[src/rtl/intersection_scheduler_if.sv]
// Signal bundle between the intersection scheduler and the controller that drives
// its requests and observes the signal heads.
interface intersection_scheduler_if;
  logic       i_start;
  logic [1:0] i_ped_req;
  logic [1:0] i_left_req;
  logic [3:0] o_car_a;
  logic [1:0] o_walk_a;
  logic [3:0] o_car_b;
  logic [1:0] o_walk_b;
  logic [3:0] o_phase;

  modport master (
    output i_start, i_ped_req, i_left_req,
    input  o_car_a, o_walk_a, o_car_b, o_walk_b, o_phase
  );

  modport slave (
    input  i_start, i_ped_req, i_left_req,
    output o_car_a, o_walk_a, o_car_b, o_walk_b, o_phase
  );
endinterface

[src/rtl/intersection_scheduler.sv]
// Two-approach intersection scheduler: left/green/yellow/all-red phases for A then B,
// with latched pedestrian and left-turn requests served on the requester's next green.
module intersection_scheduler #(
  parameter int GREEN_T  = 8,
  parameter int LEFT_T   = 3,
  parameter int YELLOW_T = 2,
  parameter int ALLRED_T = 1,
  parameter int WALK_T   = 4,
  parameter int TIMER_W  = 4
) (
  input  logic                    clk,
  input  logic                    reset_n,
  intersection_scheduler_if.slave bus
);

  localparam logic [3:0] S_IDLE     = 4'd0;
  localparam logic [3:0] S_A_LEFT   = 4'd1;
  localparam logic [3:0] S_A_GREEN  = 4'd2;
  localparam logic [3:0] S_A_YELLOW = 4'd3;
  localparam logic [3:0] S_A_ALLRED = 4'd4;
  localparam logic [3:0] S_B_LEFT   = 4'd5;
  localparam logic [3:0] S_B_GREEN  = 4'd6;
  localparam logic [3:0] S_B_YELLOW = 4'd7;
  localparam logic [3:0] S_B_ALLRED = 4'd8;

  localparam logic [TIMER_W-1:0] GREEN_LD  = TIMER_W'(GREEN_T - 1);
  localparam logic [TIMER_W-1:0] LEFT_LD   = TIMER_W'(LEFT_T - 1);
  localparam logic [TIMER_W-1:0] YELLOW_LD = TIMER_W'(YELLOW_T - 1);
  localparam logic [TIMER_W-1:0] ALLRED_LD = TIMER_W'(ALLRED_T - 1);

  logic [3:0]         state_q, state_d;
  logic [TIMER_W-1:0] timer_q, timer_d;
  logic [1:0]         left_pend_q, left_pend_d;
  logic [1:0]         ped_pend_q, ped_pend_d;
  logic [1:0]         walk_q, walk_d;

  logic advance;
  logic walk_window;
  logic [3:0] car_a, car_b;
  logic [1:0] walk_a, walk_b;

  // IDLE has no timed length; it leaves on the first enabled edge.
  assign advance = bus.i_start && ((state_q == S_IDLE) || (timer_q == '0));

  // NOTE: every combinational output gets a default first so no latch is inferred.
  always_comb begin
    state_d     = state_q;
    timer_d     = timer_q;
    left_pend_d = left_pend_q | bus.i_left_req;
    ped_pend_d  = ped_pend_q | bus.i_ped_req;
    walk_d      = walk_q;

    if (advance) begin
      case (state_q)
        S_IDLE, S_B_ALLRED:
          state_d = (left_pend_q[0] | bus.i_left_req[0]) ? S_A_LEFT : S_A_GREEN;
        S_A_LEFT:   state_d = S_A_GREEN;
        S_A_GREEN:  state_d = S_A_YELLOW;
        S_A_YELLOW: state_d = S_A_ALLRED;
        S_A_ALLRED:
          state_d = (left_pend_q[1] | bus.i_left_req[1]) ? S_B_LEFT : S_B_GREEN;
        S_B_LEFT:   state_d = S_B_GREEN;
        S_B_GREEN:  state_d = S_B_YELLOW;
        S_B_YELLOW: state_d = S_B_ALLRED;
        default:    state_d = S_IDLE;
      endcase

      case (state_d)
        S_A_LEFT, S_B_LEFT:     timer_d = LEFT_LD;
        S_A_GREEN, S_B_GREEN:   timer_d = GREEN_LD;
        S_A_YELLOW, S_B_YELLOW: timer_d = YELLOW_LD;
        S_A_ALLRED, S_B_ALLRED: timer_d = ALLRED_LD;
        default:                timer_d = '0;
      endcase

      // Entry into a left or green phase serves the matching request, including
      // one arriving on this very edge.
      case (state_d)
        S_A_LEFT: left_pend_d[0] = 1'b0;
        S_B_LEFT: left_pend_d[1] = 1'b0;
        S_A_GREEN: begin
          ped_pend_d[0] = 1'b0;
          walk_d[0]     = ped_pend_q[0] | bus.i_ped_req[0];
        end
        S_B_GREEN: begin
          ped_pend_d[1] = 1'b0;
          walk_d[1]     = ped_pend_q[1] | bus.i_ped_req[1];
        end
        default: ;
      endcase
    end else if (bus.i_start) begin
      timer_d = timer_q - 1'b1;
    end
  end

  // NOTE: sequential state uses non-blocking assignments only.
  always_ff @(posedge clk) begin
    if (!reset_n) begin
      state_q     <= S_IDLE;
      timer_q     <= '0;
      left_pend_q <= '0;
      ped_pend_q  <= '0;
      walk_q      <= '0;
    end else begin
      state_q     <= state_d;
      timer_q     <= timer_d;
      left_pend_q <= left_pend_d;
      ped_pend_q  <= ped_pend_d;
      walk_q      <= walk_d;
    end
  end

  // The timer counts down from GREEN_T-1, so the first WALK_T green cycles are
  // those whose timer value is at least GREEN_T-WALK_T.
  assign walk_window = int'(timer_q) >= (GREEN_T - WALK_T);

  always_comb begin
    car_a  = 4'b0001;
    car_b  = 4'b0001;
    walk_a = 2'b01;
    walk_b = 2'b01;
    case (state_q)
      S_A_LEFT:   car_a = 4'b1001;
      S_A_GREEN: begin
        car_a = 4'b0100;
        if (walk_q[0] && walk_window) walk_a = 2'b10;
      end
      S_A_YELLOW: car_a = 4'b0010;
      S_B_LEFT:   car_b = 4'b1001;
      S_B_GREEN: begin
        car_b = 4'b0100;
        if (walk_q[1] && walk_window) walk_b = 2'b10;
      end
      S_B_YELLOW: car_b = 4'b0010;
      default: ;
    endcase
  end

  assign bus.o_car_a  = car_a;
  assign bus.o_car_b  = car_b;
  assign bus.o_walk_a = walk_a;
  assign bus.o_walk_b = walk_b;
  assign bus.o_phase  = state_q;

endmodule

[src/flat_wrapper.sv]
// flat-port wrapper written by rule: the top's interface ports become plain ports
module intersection_scheduler_flat 
#(
  parameter int GREEN_T  = 8,
  parameter int LEFT_T   = 3,
  parameter int YELLOW_T = 2,
  parameter int ALLRED_T = 1,
  parameter int WALK_T   = 4,
  parameter int TIMER_W  = 4
)
  (clk, reset_n, bus_i_start, bus_i_ped_req, bus_i_left_req, bus_o_car_a, bus_o_walk_a, bus_o_car_b, bus_o_walk_b, bus_o_phase);
  intersection_scheduler_if bus_i ();
  input  logic clk;
  input  logic reset_n;
  input wire logic [$bits(bus_i.i_start)-1:0] bus_i_start;
  input wire logic [$bits(bus_i.i_ped_req)-1:0] bus_i_ped_req;
  input wire logic [$bits(bus_i.i_left_req)-1:0] bus_i_left_req;
  output wire logic [$bits(bus_i.o_car_a)-1:0] bus_o_car_a;
  output wire logic [$bits(bus_i.o_walk_a)-1:0] bus_o_walk_a;
  output wire logic [$bits(bus_i.o_car_b)-1:0] bus_o_car_b;
  output wire logic [$bits(bus_i.o_walk_b)-1:0] bus_o_walk_b;
  output wire logic [$bits(bus_i.o_phase)-1:0] bus_o_phase;
  assign bus_i.i_start = bus_i_start;
  assign bus_i.i_ped_req = bus_i_ped_req;
  assign bus_i.i_left_req = bus_i_left_req;
  assign bus_o_car_a = bus_i.o_car_a;
  assign bus_o_walk_a = bus_i.o_walk_a;
  assign bus_o_car_b = bus_i.o_car_b;
  assign bus_o_walk_b = bus_i.o_walk_b;
  assign bus_o_phase = bus_i.o_phase;
  intersection_scheduler #(.GREEN_T(GREEN_T), .LEFT_T(LEFT_T), .YELLOW_T(YELLOW_T), .ALLRED_T(ALLRED_T), .WALK_T(WALK_T), .TIMER_W(TIMER_W)) u_core (.clk(clk), .reset_n(reset_n), .bus(bus_i));
endmodule
[config.mk]
export PLATFORM = ihp-sg13g2
export DESIGN_NAME = intersection_scheduler_flat
export DESIGN_NICKNAME = d
export VERILOG_FILES = /design/src/rtl/intersection_scheduler_if.sv /design/src/rtl/intersection_scheduler.sv /design/src/flat_wrapper.sv
export SDC_FILE = /design/constraint.sdc
export NUM_CORES = 1
export LEC_CHECK = 0
export ABC_AREA = 1
export BUFFER_PORTS_ARGS = -buffer_cell sg13g2_buf_2
export CAP_MARGIN = 15
export CORE_AREA = 20 20 83 86
export DETAILED_ROUTE_END_ITERATION = 8
export DIE_AREA = 0 0 103 106
export PLACE_DENSITY = 0.62
export SLEW_MARGIN = 20
export SYNTH_ARGS = -nofsm -noshare
export SYNTH_HDL_FRONTEND = slang
export SYNTH_SLANG_ARGS = --single-unit
[constraint.sdc]
create_clock -name clk -period 1.1 [get_ports clk]
set_clock_uncertainty 0.1 [all_clocks]
set_input_delay 0.165 -clock clk [delete_from_list [all_inputs] [get_ports clk]]
set_output_delay 0.165 -clock clk [all_outputs]
set_load 0.02 [all_outputs]
==> impl_metrics.env, run 1 <==
export IMPL_critical_path_arrival_ns=0.88
export IMPL_n_tap_cell=0
export IMPL_die_h_um=106
export IMPL_dp_hpwl_um=2480
export IMPL_drive_gt1_share_pct=38.3
export IMPL_crit_path_end_kind="primary output"
export IMPL_fin_crit_ns=1.15
export IMPL_slew_headroom_pct=92.4
export IMPL_finalCritPeriodShare_pct=104
export IMPL_clk_pin_slew_worst_paths_ns=0.08
export IMPL_vias_per_cell=4.92
export IMPL_yosys_register_bits=14
export IMPL_grt_max_degree=9
export IMPL_via_count=886
export IMPL_drc_errors=0
export IMPL_p_leak_nw=110
export IMPL_setup_ws_ns=-0.0454
export IMPL_netlist_top_cells_area="dfrbpq_1, nand2_1, nor2_1"
export IMPL_rr_worst_depth=8
export IMPL_syn2layout_area_growth_pct=47.4
export IMPL_synth_area_per_cell_um2=13.0
export IMPL_layout_nets=188
export IMPL_regToRegStartpoint="u_core.bus.o_phase[1]"
export IMPL_ys_warnings_count=1
export IMPL_grt_pass1_wl_um=5160
export IMPL_yosys_cell_types_count=21
export IMPL_crit_family="simple AND/OR/NAND/NOR gates"
export IMPL_clk_path_buf_depth=2
export IMPL_antenna_found_initial=0
export IMPL_drv_cap=0
export IMPL_synth_area_leader_cell="dfrbpq_1"
export IMPL_worstPathCellList="inv_4 > nor2_2 > inv_2 > nor2_2 > nand3_1 > buf_2"
export IMPL_cts_tree="done"
export IMPL_startpoint="u_core.bus.o_phase[2]"
export IMPL_cp_max_fo=3
export IMPL_gp_congestion=0.484
export IMPL_numCtsBuffers=3
export IMPL_netlist_area_um2=1520
export IMPL_root_buffer="buf_2"
export IMPL_setup_tns_ns=-0.298
export IMPL_synth_seq_area_share_pct=45.2
export IMPL_start_util_pct=40.2
export IMPL_first_pass_iters=4
export IMPL_power_density_nw_per_um2=722
export IMPL_maxSlewViolCount=0
export IMPL_critical_path_most_common_cell="nor2_2"
export IMPL_ir_drop_uv=4420
export IMPL_die_w_um=103
export IMPL_rsz0062_at_grt="yes"
export IMPL_cp_slowest_cell="dfrbpq_2"
export IMPL_synth_top_area_share_pct=45.2
export IMPL_antenna_left=0
export IMPL_yosys_most_used_dff="dfrbpq_1"
export IMPL_critPathLaunchType="flop"
export IMPL_grt_pass1_vias=886
export IMPL_grt_overflow_total=0
export IMPL_finalHoldViolCount=0
export IMPL_dpl_cell_area_um2=1870
export IMPL_max_freq_mhz=873
export IMPL_critPathKind="reg -> out"
export IMPL_run_status="finished with violations"
export IMPL_wl_per_cell_um=18.6
export IMPL_pre_cts_ws_ns=0.0236
export IMPL_htree_levels=1
export IMPL_fin_area_um2=2240
export IMPL_worstMarginPinSlew_ns=0.192
export IMPL_grt_total_usage_pct=4.32
export IMPL_worst_r2r_endpoint="u_core.walk_q[0]"
export IMPL_cp_num_buf_inv=3
export IMPL_required_ns=0.83
export IMPL_yosysMostFrequentCell="nand2_1"
export IMPL_worst_r2r_setup_slack_ns=-0.04
export IMPL_min_to="u_core.walk_q[0]"
export IMPL_coreArea_um2=3770
export IMPL_drv_fanout=0
export IMPL_io_buffers=22
export IMPL_syn_instance_count=117
export IMPL_setup_viol=10
export IMPL_io_pins=23
export IMPL_hp_class="in -> reg"
export IMPL_failed_checks="setup timing"
export IMPL_synth_common_cells="nand2_1, inv_1, nor2_1, dfrbpq_1, a21oi_1"
export IMPL_min_delay_start="bus_i_ped_req[0]"
export IMPL_critPathMaxStageDelay_ns=0.24
export IMPL_clk_latency_ns=0.18
export IMPL_num_rows=16
export IMPL_dieArea_um2=10900
export IMPL_wl_um=3350
export IMPL_hold_depth=3
export IMPL_n_antenna_cell=0
export IMPL_drtIter0Drc=58
export IMPL_cts_sinks=14
==> registers in the layout (all words and copies together), names as in the netlist <==
name	cells
u_core.left_pend_q	2
u_core.bus.o_phase	4
u_core.ped_pend_q	2
u_core.timer_q	4
u_core.walk_q	2
==> per-layer routing <==
metal	wire [µm]	global-route usage, %	up-vias
Metal1	-	-	485
Metal2	1890	11.0	376
Metal3	1370	6.71	23
Metal4	81	0.184	2
Metal5	3	0	-
==> final cells by class <==
| class | count | area (µm²) |
|---|---|---|
| fill | 220 | 1540 |
| multi-input combinational | 80 | 726 |
| sequential | 14 | 693 |
| timing repair buffer | 48 | 552 |
| inverter | 20 | 129 |
| tie | 14 | 102 |
| clock buffer | 4 | 34.5 |
==> cells in the final DEF, fill, tap and decap left out, drive strengths merged <==
cell type,n
nor3,4
nor2,21
tiehi,14
dfrbpq,14
or2,1
nor2b,3
nand2b,1
and2,1
a21o,1
nand3,4
o21ai,10
nand2,22
buf,52
inv,20
a21oi,12
==> worst register-to-register path: stages (launching register included) <==
cell and delay [ns]:
dfrbpq_2 0.22, buf_8 0.08, nor2_2 0.10, buf_1 0.10
nand3_1 0.07, nand2_1 0.07, nor2b_2 0.15, o21ai_1 0.07
a21oi_1 0.06
==> power breakdown <==
group / internal (mW) / switching (mW)
logic: 0.289 / 0.334
clock network: 0.0652 / 0.107
registers: 0.782 / 0.0384
total: 1.14 / 0.479
==> through the flow <==
stage	hold WS (ns)	std cells	utilization, %	power (mW)
final	0.0931	180	59.2	1.61
after global routing	0.0860	180	59.2	1.70
after CTS	0.0887	178	55.7	1.53
after detailed placement	0.169	158	49.4	1.27
after global placement	0.166	158	49.4	1.27
after floorplan	0.154	130	-	1.14
==> repair_timing <==
action                     4_1_cts  5_1_grt
hold endpoints to repair         0        0
setup buffers                   17        2
gates resized for setup         15       18
setup endpoints to repair        9       24
hold buffers                     0        0
pin swaps                       10        8
==> worst max-delay path by stage <==
stage               slack, ns          endpoint  cells past startpoint
floorplan               -0.01   bus_o_walk_b[1]                      6
global placement         0.03  u_core.walk_q[1]                      7
detailed placement       0.02  u_core.walk_q[1]                      7
CTS                     -0.04   bus_o_walk_b[0]                      6
global route            -0.12  u_core.walk_q[0]                      9
finish                  -0.05   bus_o_walk_b[0]                      6
==> kinds of logic (layout without fill, tap and decap cells) <==
logic type,after synthesis,count (layout),synth area share [%]
buffers and inverters,22,72,9.21
DFF,14,14,45.2
and+or+nand+nor,57,57,31.1
AOI/OAI and AO/OA,23,23,14.0
other,1,14,0.478
No activity file was read; power rests on OpenSTA's default activity.
==> inputs of run 2 (changes only) <==
==> constraint.sdc (replaced) <==
create_clock -name clk -period 1.1 [get_ports clk]
set_clock_uncertainty 0.1 [all_clocks]
set_input_delay 0.275 -clock clk [delete_from_list [all_inputs] [get_ports clk]]
set_output_delay 0.275 -clock clk [all_outputs]
set_load 0.02 [all_outputs]
==> run 2 against run 1 <==
The run still ends with setup timing unresolved. Clock-buffer cell count unchanged. Setup slack got worse by 0.14 ns. Sequential power about the same. Maximum frequency decreased by 11%. Global-route usage increased by 0.16 points. Routed wire length increased by 11%. Flip-flop and latch count unchanged. Critical path type unchanged. Via count increased by 5.9%. Utilization increased by 5.1 points. Register-to-register slack got worse by 0.11 ns. Power increased by 8.5%. Design area increased by 8.6%.
==> impl_metrics.env, run 2 (same netlist as run 1, synthesis figures left out) <==
export IMPL_power_frac_clock_pct=10.2
export IMPL_drv_fanout=0
export IMPL_syn2layout_area_growth_pct=60.0
export IMPL_min_delay_start="u_core.timer_q[3]"
export IMPL_drive_gt1_share_pct=44.1
export IMPL_cp_max_fo=4
export IMPL_n_tap_cell=0
export IMPL_drc_errors=0
export IMPL_antenna_left=0
export IMPL_num_rows=16
export IMPL_numCtsBuffers=3
export IMPL_antenna_found_initial=0
export IMPL_utilization_pct=64.3
export IMPL_ir_drop_uv=3920
export IMPL_setup_ws_ns=-0.186
export IMPL_gp_congestion=0.484
export IMPL_grt_overflow_total=0
export IMPL_grt_pass1_vias=913
export IMPL_fin_crit_ns=1.29
export IMPL_max_freq_mhz=778
export IMPL_regToRegStartpoint="u_core.bus.o_phase[2]"
export IMPL_p_comb_share_pct=43.1
export IMPL_critical_path_arrival_ns=0.91
export IMPL_cp_slowest_cell="dfrbpq_2"
export IMPL_finalHoldViolCount=0
export IMPL_fin_area_um2=2430
export IMPL_worstMarginPinSlew_ns=0.171
export IMPL_layout_nets=196
export IMPL_clk_path_buf_depth=2
export IMPL_intPower_mw=1.22
export IMPL_p_sw_mw=0.535
export IMPL_startpoint="u_core.bus.o_phase[2]"
export IMPL_drtIter0Drc=48
export IMPL_worst_r2r_setup_slack_ns=-0.15
export IMPL_crit_path_end_kind="primary output"
export IMPL_drv_cap=0
export IMPL_clk_latency_ns=0.18
export IMPL_multi_input_area_um2=773
export IMPL_worst_r2r_endpoint="u_core.walk_q[1]"
export IMPL_critPathKind="reg -> out"
export IMPL_maxSlewViolCount=0
export IMPL_pre_cts_ws_ns=-0.0177
export IMPL_die_w_um=103
export IMPL_root_buffer="buf_2"
export IMPL_critPathMaxStageDelay_ns=0.24
export IMPL_grt_max_degree=9
export IMPL_grt_total_usage_pct=4.48
export IMPL_coreArea_um2=3770
export IMPL_p_seq_share_pct=46.7
export IMPL_failed_checks="setup timing"
export IMPL_start_util_pct=40.2
export IMPL_run_status="finished with violations"
export IMPL_wl_um=3730
export IMPL_grt_pass1_wl_um=5280
export IMPL_critPathLaunchType="flop"
export IMPL_vias_per_cell=4.99
export IMPL_cts_sinks=14
export IMPL_dp_hpwl_um=2450
export IMPL_cts_tree="done"
export IMPL_p_sw_share_pct=30.5
export IMPL_rsz0062_at_grt="yes"
export IMPL_dpl_cell_area_um2=1880
export IMPL_setup_tns_ns=-2.88
export IMPL_cts_hold_buf=0
export IMPL_io_buffers=22
export IMPL_via_count=938
export IMPL_fillers=195
export IMPL_finalCritPeriodShare_pct=117
export IMPL_n_antenna_cell=0
export IMPL_register_area_um2=693
export IMPL_htree_levels=1
export IMPL_hp_class="reg -> reg"
export IMPL_endpoint="bus_o_walk_a[1]"
export IMPL_required_ns=0.72
export IMPL_die_h_um=106
export IMPL_setup_viol=24
export IMPL_wl_per_cell_um=19.8
export IMPL_power_density_nw_per_um2=722
export IMPL_final_cell_mix="buf_2, buf_1, nor2_2"
export IMPL_first_pass_iters=4
export IMPL_p_total_mw=1.75
export IMPL_dieArea_um2=10900
export IMPL_worstPathCellList="nor2_2 > inv_2 > nor2_2 > nand3_1 > inv_2 > buf_8"
export IMPL_rr_worst_depth=9
export IMPL_clk_pin_slew_worst_paths_ns=0.09
export IMPL_p_leak_nw=104
export IMPL_io_pins=23
export IMPL_slew_headroom_pct=93.2
==> run 2: cell count changes in the layout (fill, tap and decap cells not counted) <==
cell     before  now
a21oi_1      12    8
a21oi_2       0    4
buf_1        17   22
buf_2        25   22
buf_4         0    1
buf_8        10   15
inv_2         8    7
inv_4         1    2
nand2_1      14   12
nand2_2       8   10
nor2_1       10    5
nor2_2       11   16
==> run 2: worst max-delay path: cells and delay by family (launching register included) <==
kind | cells | cell delay, ns
and+or+nand+nor | 3 | 0.29
DFF | 1 | 0.24
buffers and inverters | 3 | 0.21
==> run 2: power by group through the flow <==
stage	registers [mW]	clock network, mW	logic [mW]
2_1_floorplan	0.853	0	0.288
3_3_place_gp	0.841	0	0.435
3_5_place_dp	0.842	0	0.437
4_1_cts	0.814	0.185	0.538
5_1_grt	0.823	0.206	0.812
6_report	0.818	0.179	0.755
==> run 2: layout make-up <==
| type | count | area share, % |
|---|---|---|
| Sequential cell | 14 | 28.6 |
| Inverter | 20 | 5.46 |
| Multi-Input combinational cell | 80 | 31.8 |
| Tie cell | 14 | 4.19 |
| Clock buffer | 4 | 1.42 |
| Timing Repair Buffer | 56 | 28.6 |
==> run 2: worst min path at each step <==
| stage | to | slack [ns] | cells past startpoint |
|---|---|---|---|
| finish | u_core.timer_q[3] | 0.20 | 2 |
| global route | u_core.ped_pend_q[0] | 0.19 | 3 |
| CTS | u_core.ped_pend_q[1] | 0.19 | 3 |
| detailed placement | u_core.timer_q[3] | 0.17 | 2 |
| global placement | u_core.timer_q[3] | 0.17 | 2 |
| floorplan | u_core.timer_q[3] | 0.15 | 2 |
==> run 2: through the flow <==
step	cells	hold WS, ns
floorplan	130	0.154
global placement	158	0.166
detailed placement	158	0.168
CTS	180	0.193
global route	188	0.192
finish	188	0.195
==> run 2: what timing repair did <==
action | in CTS | in global routing
pin swaps | 11 | 10
setup buffers | 19 | 9
endpoints found under the setup margin | 13 | 25
gates resized for setup | 17 | 33
endpoints found under the hold margin | 0 | 0
==> run 2: layer usage <==
| metal | wire length, µm | track usage, % |
|---|---|---|
| Metal5 | 0 | 0 |
| Metal4 | 231 | 0 |
| Metal3 | 1460 | 6.42 |
| Metal2 | 2040 | 12.4 |
==> inputs of run 3 (changes only) <==
--- a/config.mk
+++ b/config.mk
@@ -7,3 +7,3 @@
 export LEC_CHECK = 0
-export ABC_AREA = 1
+export ABC_AREA = 0
 export BUFFER_PORTS_ARGS = -buffer_cell sg13g2_buf_2
@@ -13,3 +13,4 @@
 export DIE_AREA = 0 0 103 106
-export PLACE_DENSITY = 0.62
+export GPL_ROUTABILITY_DRIVEN = 0
+export PLACE_DENSITY = 0.66
 export SLEW_MARGIN = 20
==> constraint.sdc (replaced) <==
create_clock -name clk -period 1.1 [get_ports clk]
set_clock_uncertainty 0.1 [all_clocks]
set_input_delay 0.11 -clock clk [delete_from_list [all_inputs] [get_ports clk]]
set_output_delay 0.11 -clock clk [all_outputs]
set_load 0.02 [all_outputs]
==> run 3 against run 2 <==
The flow still finishes with violations (setup timing). Maximum frequency is 1.5% higher. Clock-buffer cell count did not move. Power down 17%. Critical endpoint is now u_core.walk_q[1]. Largest cell class unchanged. Highest routed layer unchanged.
==> impl_metrics.env, run 3 <==
export IMPL_fillers=197
export IMPL_final_cell_mix="buf_1, buf_2, tiehi"
export IMPL_yosys_cell_types_count=27
export IMPL_p_sw_share_pct=27.9
export IMPL_failed_checks="setup timing"
export IMPL_grt_total_usage_pct=5.19
export IMPL_drc_errors=0
export IMPL_layout_commonest_cell="buf_1"
export IMPL_wl_per_cell_um=20.3
export IMPL_use_metal3_pct=7.60
export IMPL_clk_path_buf_depth=2
export IMPL_setup_ws_ns=-0.167
export IMPL_cts_tree="done"
export IMPL_io_buffers=22
export IMPL_cts_sinks=14
export IMPL_syn2layout_area_growth_pct=54.4
export IMPL_dieArea_um2=10900
export IMPL_slew_headroom_pct=91.2
export IMPL_worstMarginPinSlew_ns=0.222
export IMPL_grt_pass1_wl_um=6310
export IMPL_setup_tns_ns=-1.65
export IMPL_clk_latency_ns=0.18
export IMPL_timing_hold_ws_ns=0.0687
export IMPL_p_leak_nw=94.2
export IMPL_max_freq_mhz=789
export IMPL_use_metal2_pct=14.1
export IMPL_synth_top_area_share_pct=41.3
export IMPL_synth_common_cells="nor2_1, dfrbpq_1, o21ai_1, inv_1, nor3_1"
export IMPL_drive_gt1_share_pct=34.0
export IMPL_p_seq_share_pct=53.0
export IMPL_critPathLaunchType="flop"
export IMPL_synth_comb_area_leader="simple AND/OR/NAND/NOR gates"
export IMPL_synth_xor_area_share_pct=0.874
export IMPL_required_ns=1.08
export IMPL_drv_fanout=0
export IMPL_muxShareOfSynthArea_pct=3.28
export IMPL_cp_max_fo=4
export IMPL_power_density_nw_per_um2=564
export IMPL_root_buffer="buf_2"
export IMPL_power_frac_clock_pct=12.0
export IMPL_numCtsBuffers=3
export IMPL_layout_nets=211
export IMPL_via_count=1060
export IMPL_maxSlewViolCount=0
export IMPL_vias_per_cell=5.22
export IMPL_netlist_top_cells_area="dfrbpq_1, nor2_1, o21ai_1"
export IMPL_hp_class="in -> reg"
export IMPL_critPathKind="reg -> reg"
export IMPL_rsz0062_at_grt="yes"
export IMPL_synth_compound_area_share_pct=9.72
export IMPL_grt_busiest_layer="Metal2"
export IMPL_finalCritPeriodShare_pct=115
export IMPL_wl_um=4130
export IMPL_synth_area_per_cell_um2=14.1
export IMPL_finalHoldViolCount=0
export IMPL_dp_hpwl_um=3070
export IMPL_first_pass_iters=4
export IMPL_drv_cap=0
export IMPL_p_comb_share_pct=34.9
export IMPL_crit_path_end_kind="flop"
export IMPL_netlist_area_um2=1660
export IMPL_num_rows=16
export IMPL_syn_instance_count=118
export IMPL_synth_area_leader_cell="dfrbpq_1"
export IMPL_setup_viol=19
export IMPL_ir_drop_uv=5660
export IMPL_coreArea_um2=3770
export IMPL_run_status="finished with violations"
export IMPL_htree_levels=1
export IMPL_clk_pin_slew_worst_paths_ns=0.08
export IMPL_synth_seq_area_share_pct=41.3
export IMPL_n_tap_cell=0
export IMPL_yosys_most_used_dff="dfrbpq_1"
export IMPL_ys_warnings_count=1
export IMPL_grt_util_metal4_pct=0.0920
export IMPL_grt_overflow_total=0
export IMPL_drtIter0Drc=68
export IMPL_yosysMostFrequentCell="nor2_1"
export IMPL_fin_crit_ns=1.27
export IMPL_io_pins=23
export IMPL_antenna_found_initial=0
export IMPL_critical_path_arrival_ns=1.24
export IMPL_grt_pass1_vias=1056
export IMPL_synthSimpleGateAreaFrac_pct=36.4
export IMPL_yosys_register_bits=14
export IMPL_die_w_um=103
export IMPL_grt_max_degree=9
export IMPL_intPower_mw=1.04
export IMPL_start_util_pct=44.0
export IMPL_n_antenna_cell=0
export IMPL_p_sw_mw=0.403
export IMPL_die_h_um=106
export IMPL_antenna_left=0
==> run 3: cell count changes after synthesis, sizes merged, moves of 3 or more <==
| cell | delta |
|---|---|
| nor2b | +4 |
| nor3 | +7 |
| buf | +4 |
| or2 | +3 |
| inv | -10 |
| mux2 | +3 |
| nor2 | -5 |
| nor4 | +4 |
| and2 | +5 |
| nand2 | -14 |
| a21oi | -8 |
==> run 3: what timing repair did <==
action | in CTS | in global routing
setup endpoints to repair | 22 | 25
hold buffers | 1 | 0
hold endpoints to repair | 2 | 0
resized for setup | 25 | 16
pin swaps | 9 | 14
gates cloned | 0 | 0
setup buffers | 11 | 5
==> run 3: critical path, cell delays in order, from the launching register on <==
cell      delay [ns]
dfrbpq_2        0.22
buf_2           0.08
nor4_2          0.16
o21ai_1         0.15
buf_1           0.10
nor3_2          0.09
mux2_1          0.18
and2_1          0.08
==> run 3: logic make-up after synthesis <==
| group | after synthesis |
|---|---|
| AND/OR/NAND/NOR | 66 |
| multiplexers | 3 |
| other | 1 |
| buffers and inverters | 16 |
| AO/OA/AOI/OAI | 17 |
| flip-flops | 14 |
| XOR/XNOR | 1 |
==> run 3: power groups by stage <==
stage / sequential [mW] / clock (mW) / combinational, mW
after global placement: 0.783 / 0 / 0.387
after detailed placement: 0.786 / 0 / 0.392
after floorplan: 0.793 / 0 / 0.242
after CTS: 0.766 / 0.183 / 0.447
after global routing: 0.768 / 0.198 / 0.546
final: 0.767 / 0.174 / 0.505
==> run 3: path summary, 6_finish.rpt <==
| path | from | to | slack, ns | depth (start not counted) |
|---|---|---|---|---|
| hold reg to reg | u_core.timer_q[3] | u_core.timer_q[3] | 0.29 | 2 |
| setup reg to reg | u_core.bus.o_phase[1] | u_core.walk_q[1] | -0.17 | 7 |
| hold / removal | bus_i_start | u_core.timer_q[1] | 0.07 | 3 |
| setup / recovery | u_core.bus.o_phase[1] | u_core.walk_q[1] | -0.17 | 7 |
==> run 3: final cells by class <==
| type | count | area, µm² | area share (%) |
|---|---|---|---|
| timing repair buffer | 74 | 766 | 29.9 |
| multi-input combinational | 87 | 898 | 35.0 |
| sequential | 14 | 693 | 27.0 |
| clock buffer | 4 | 34.5 | 1.34 |
| tie | 14 | 102 | 3.96 |
| inverter | 10 | 70.8 | 2.76 |
==> run 3: metal layers <==
metal | share of wire, % | vias to the layer above | wire length [µm]
Metal5 | 0 | - | 0
Metal4 | 3.8 | 0 | 157
Metal2 | 54 | 468 | 2250
Metal1 | - | 562 | -
Metal3 | 42 | 30 | 1720
==> run 3: stage by stage <==
step,std cells,setup slack (ns),util (%),instance area [µm²],total power [mW]
after floorplan,131,-0.209,-,1770,1.03
after global placement,185,-0.0557,57.4,2170,1.17
after detailed placement,185,-0.0602,57.4,2170,1.18
after CTS,201,-0.0677,64.4,2430,1.40
after global routing,203,-0.226,67.9,2560,1.51
final,203,-0.167,67.9,2560,1.45
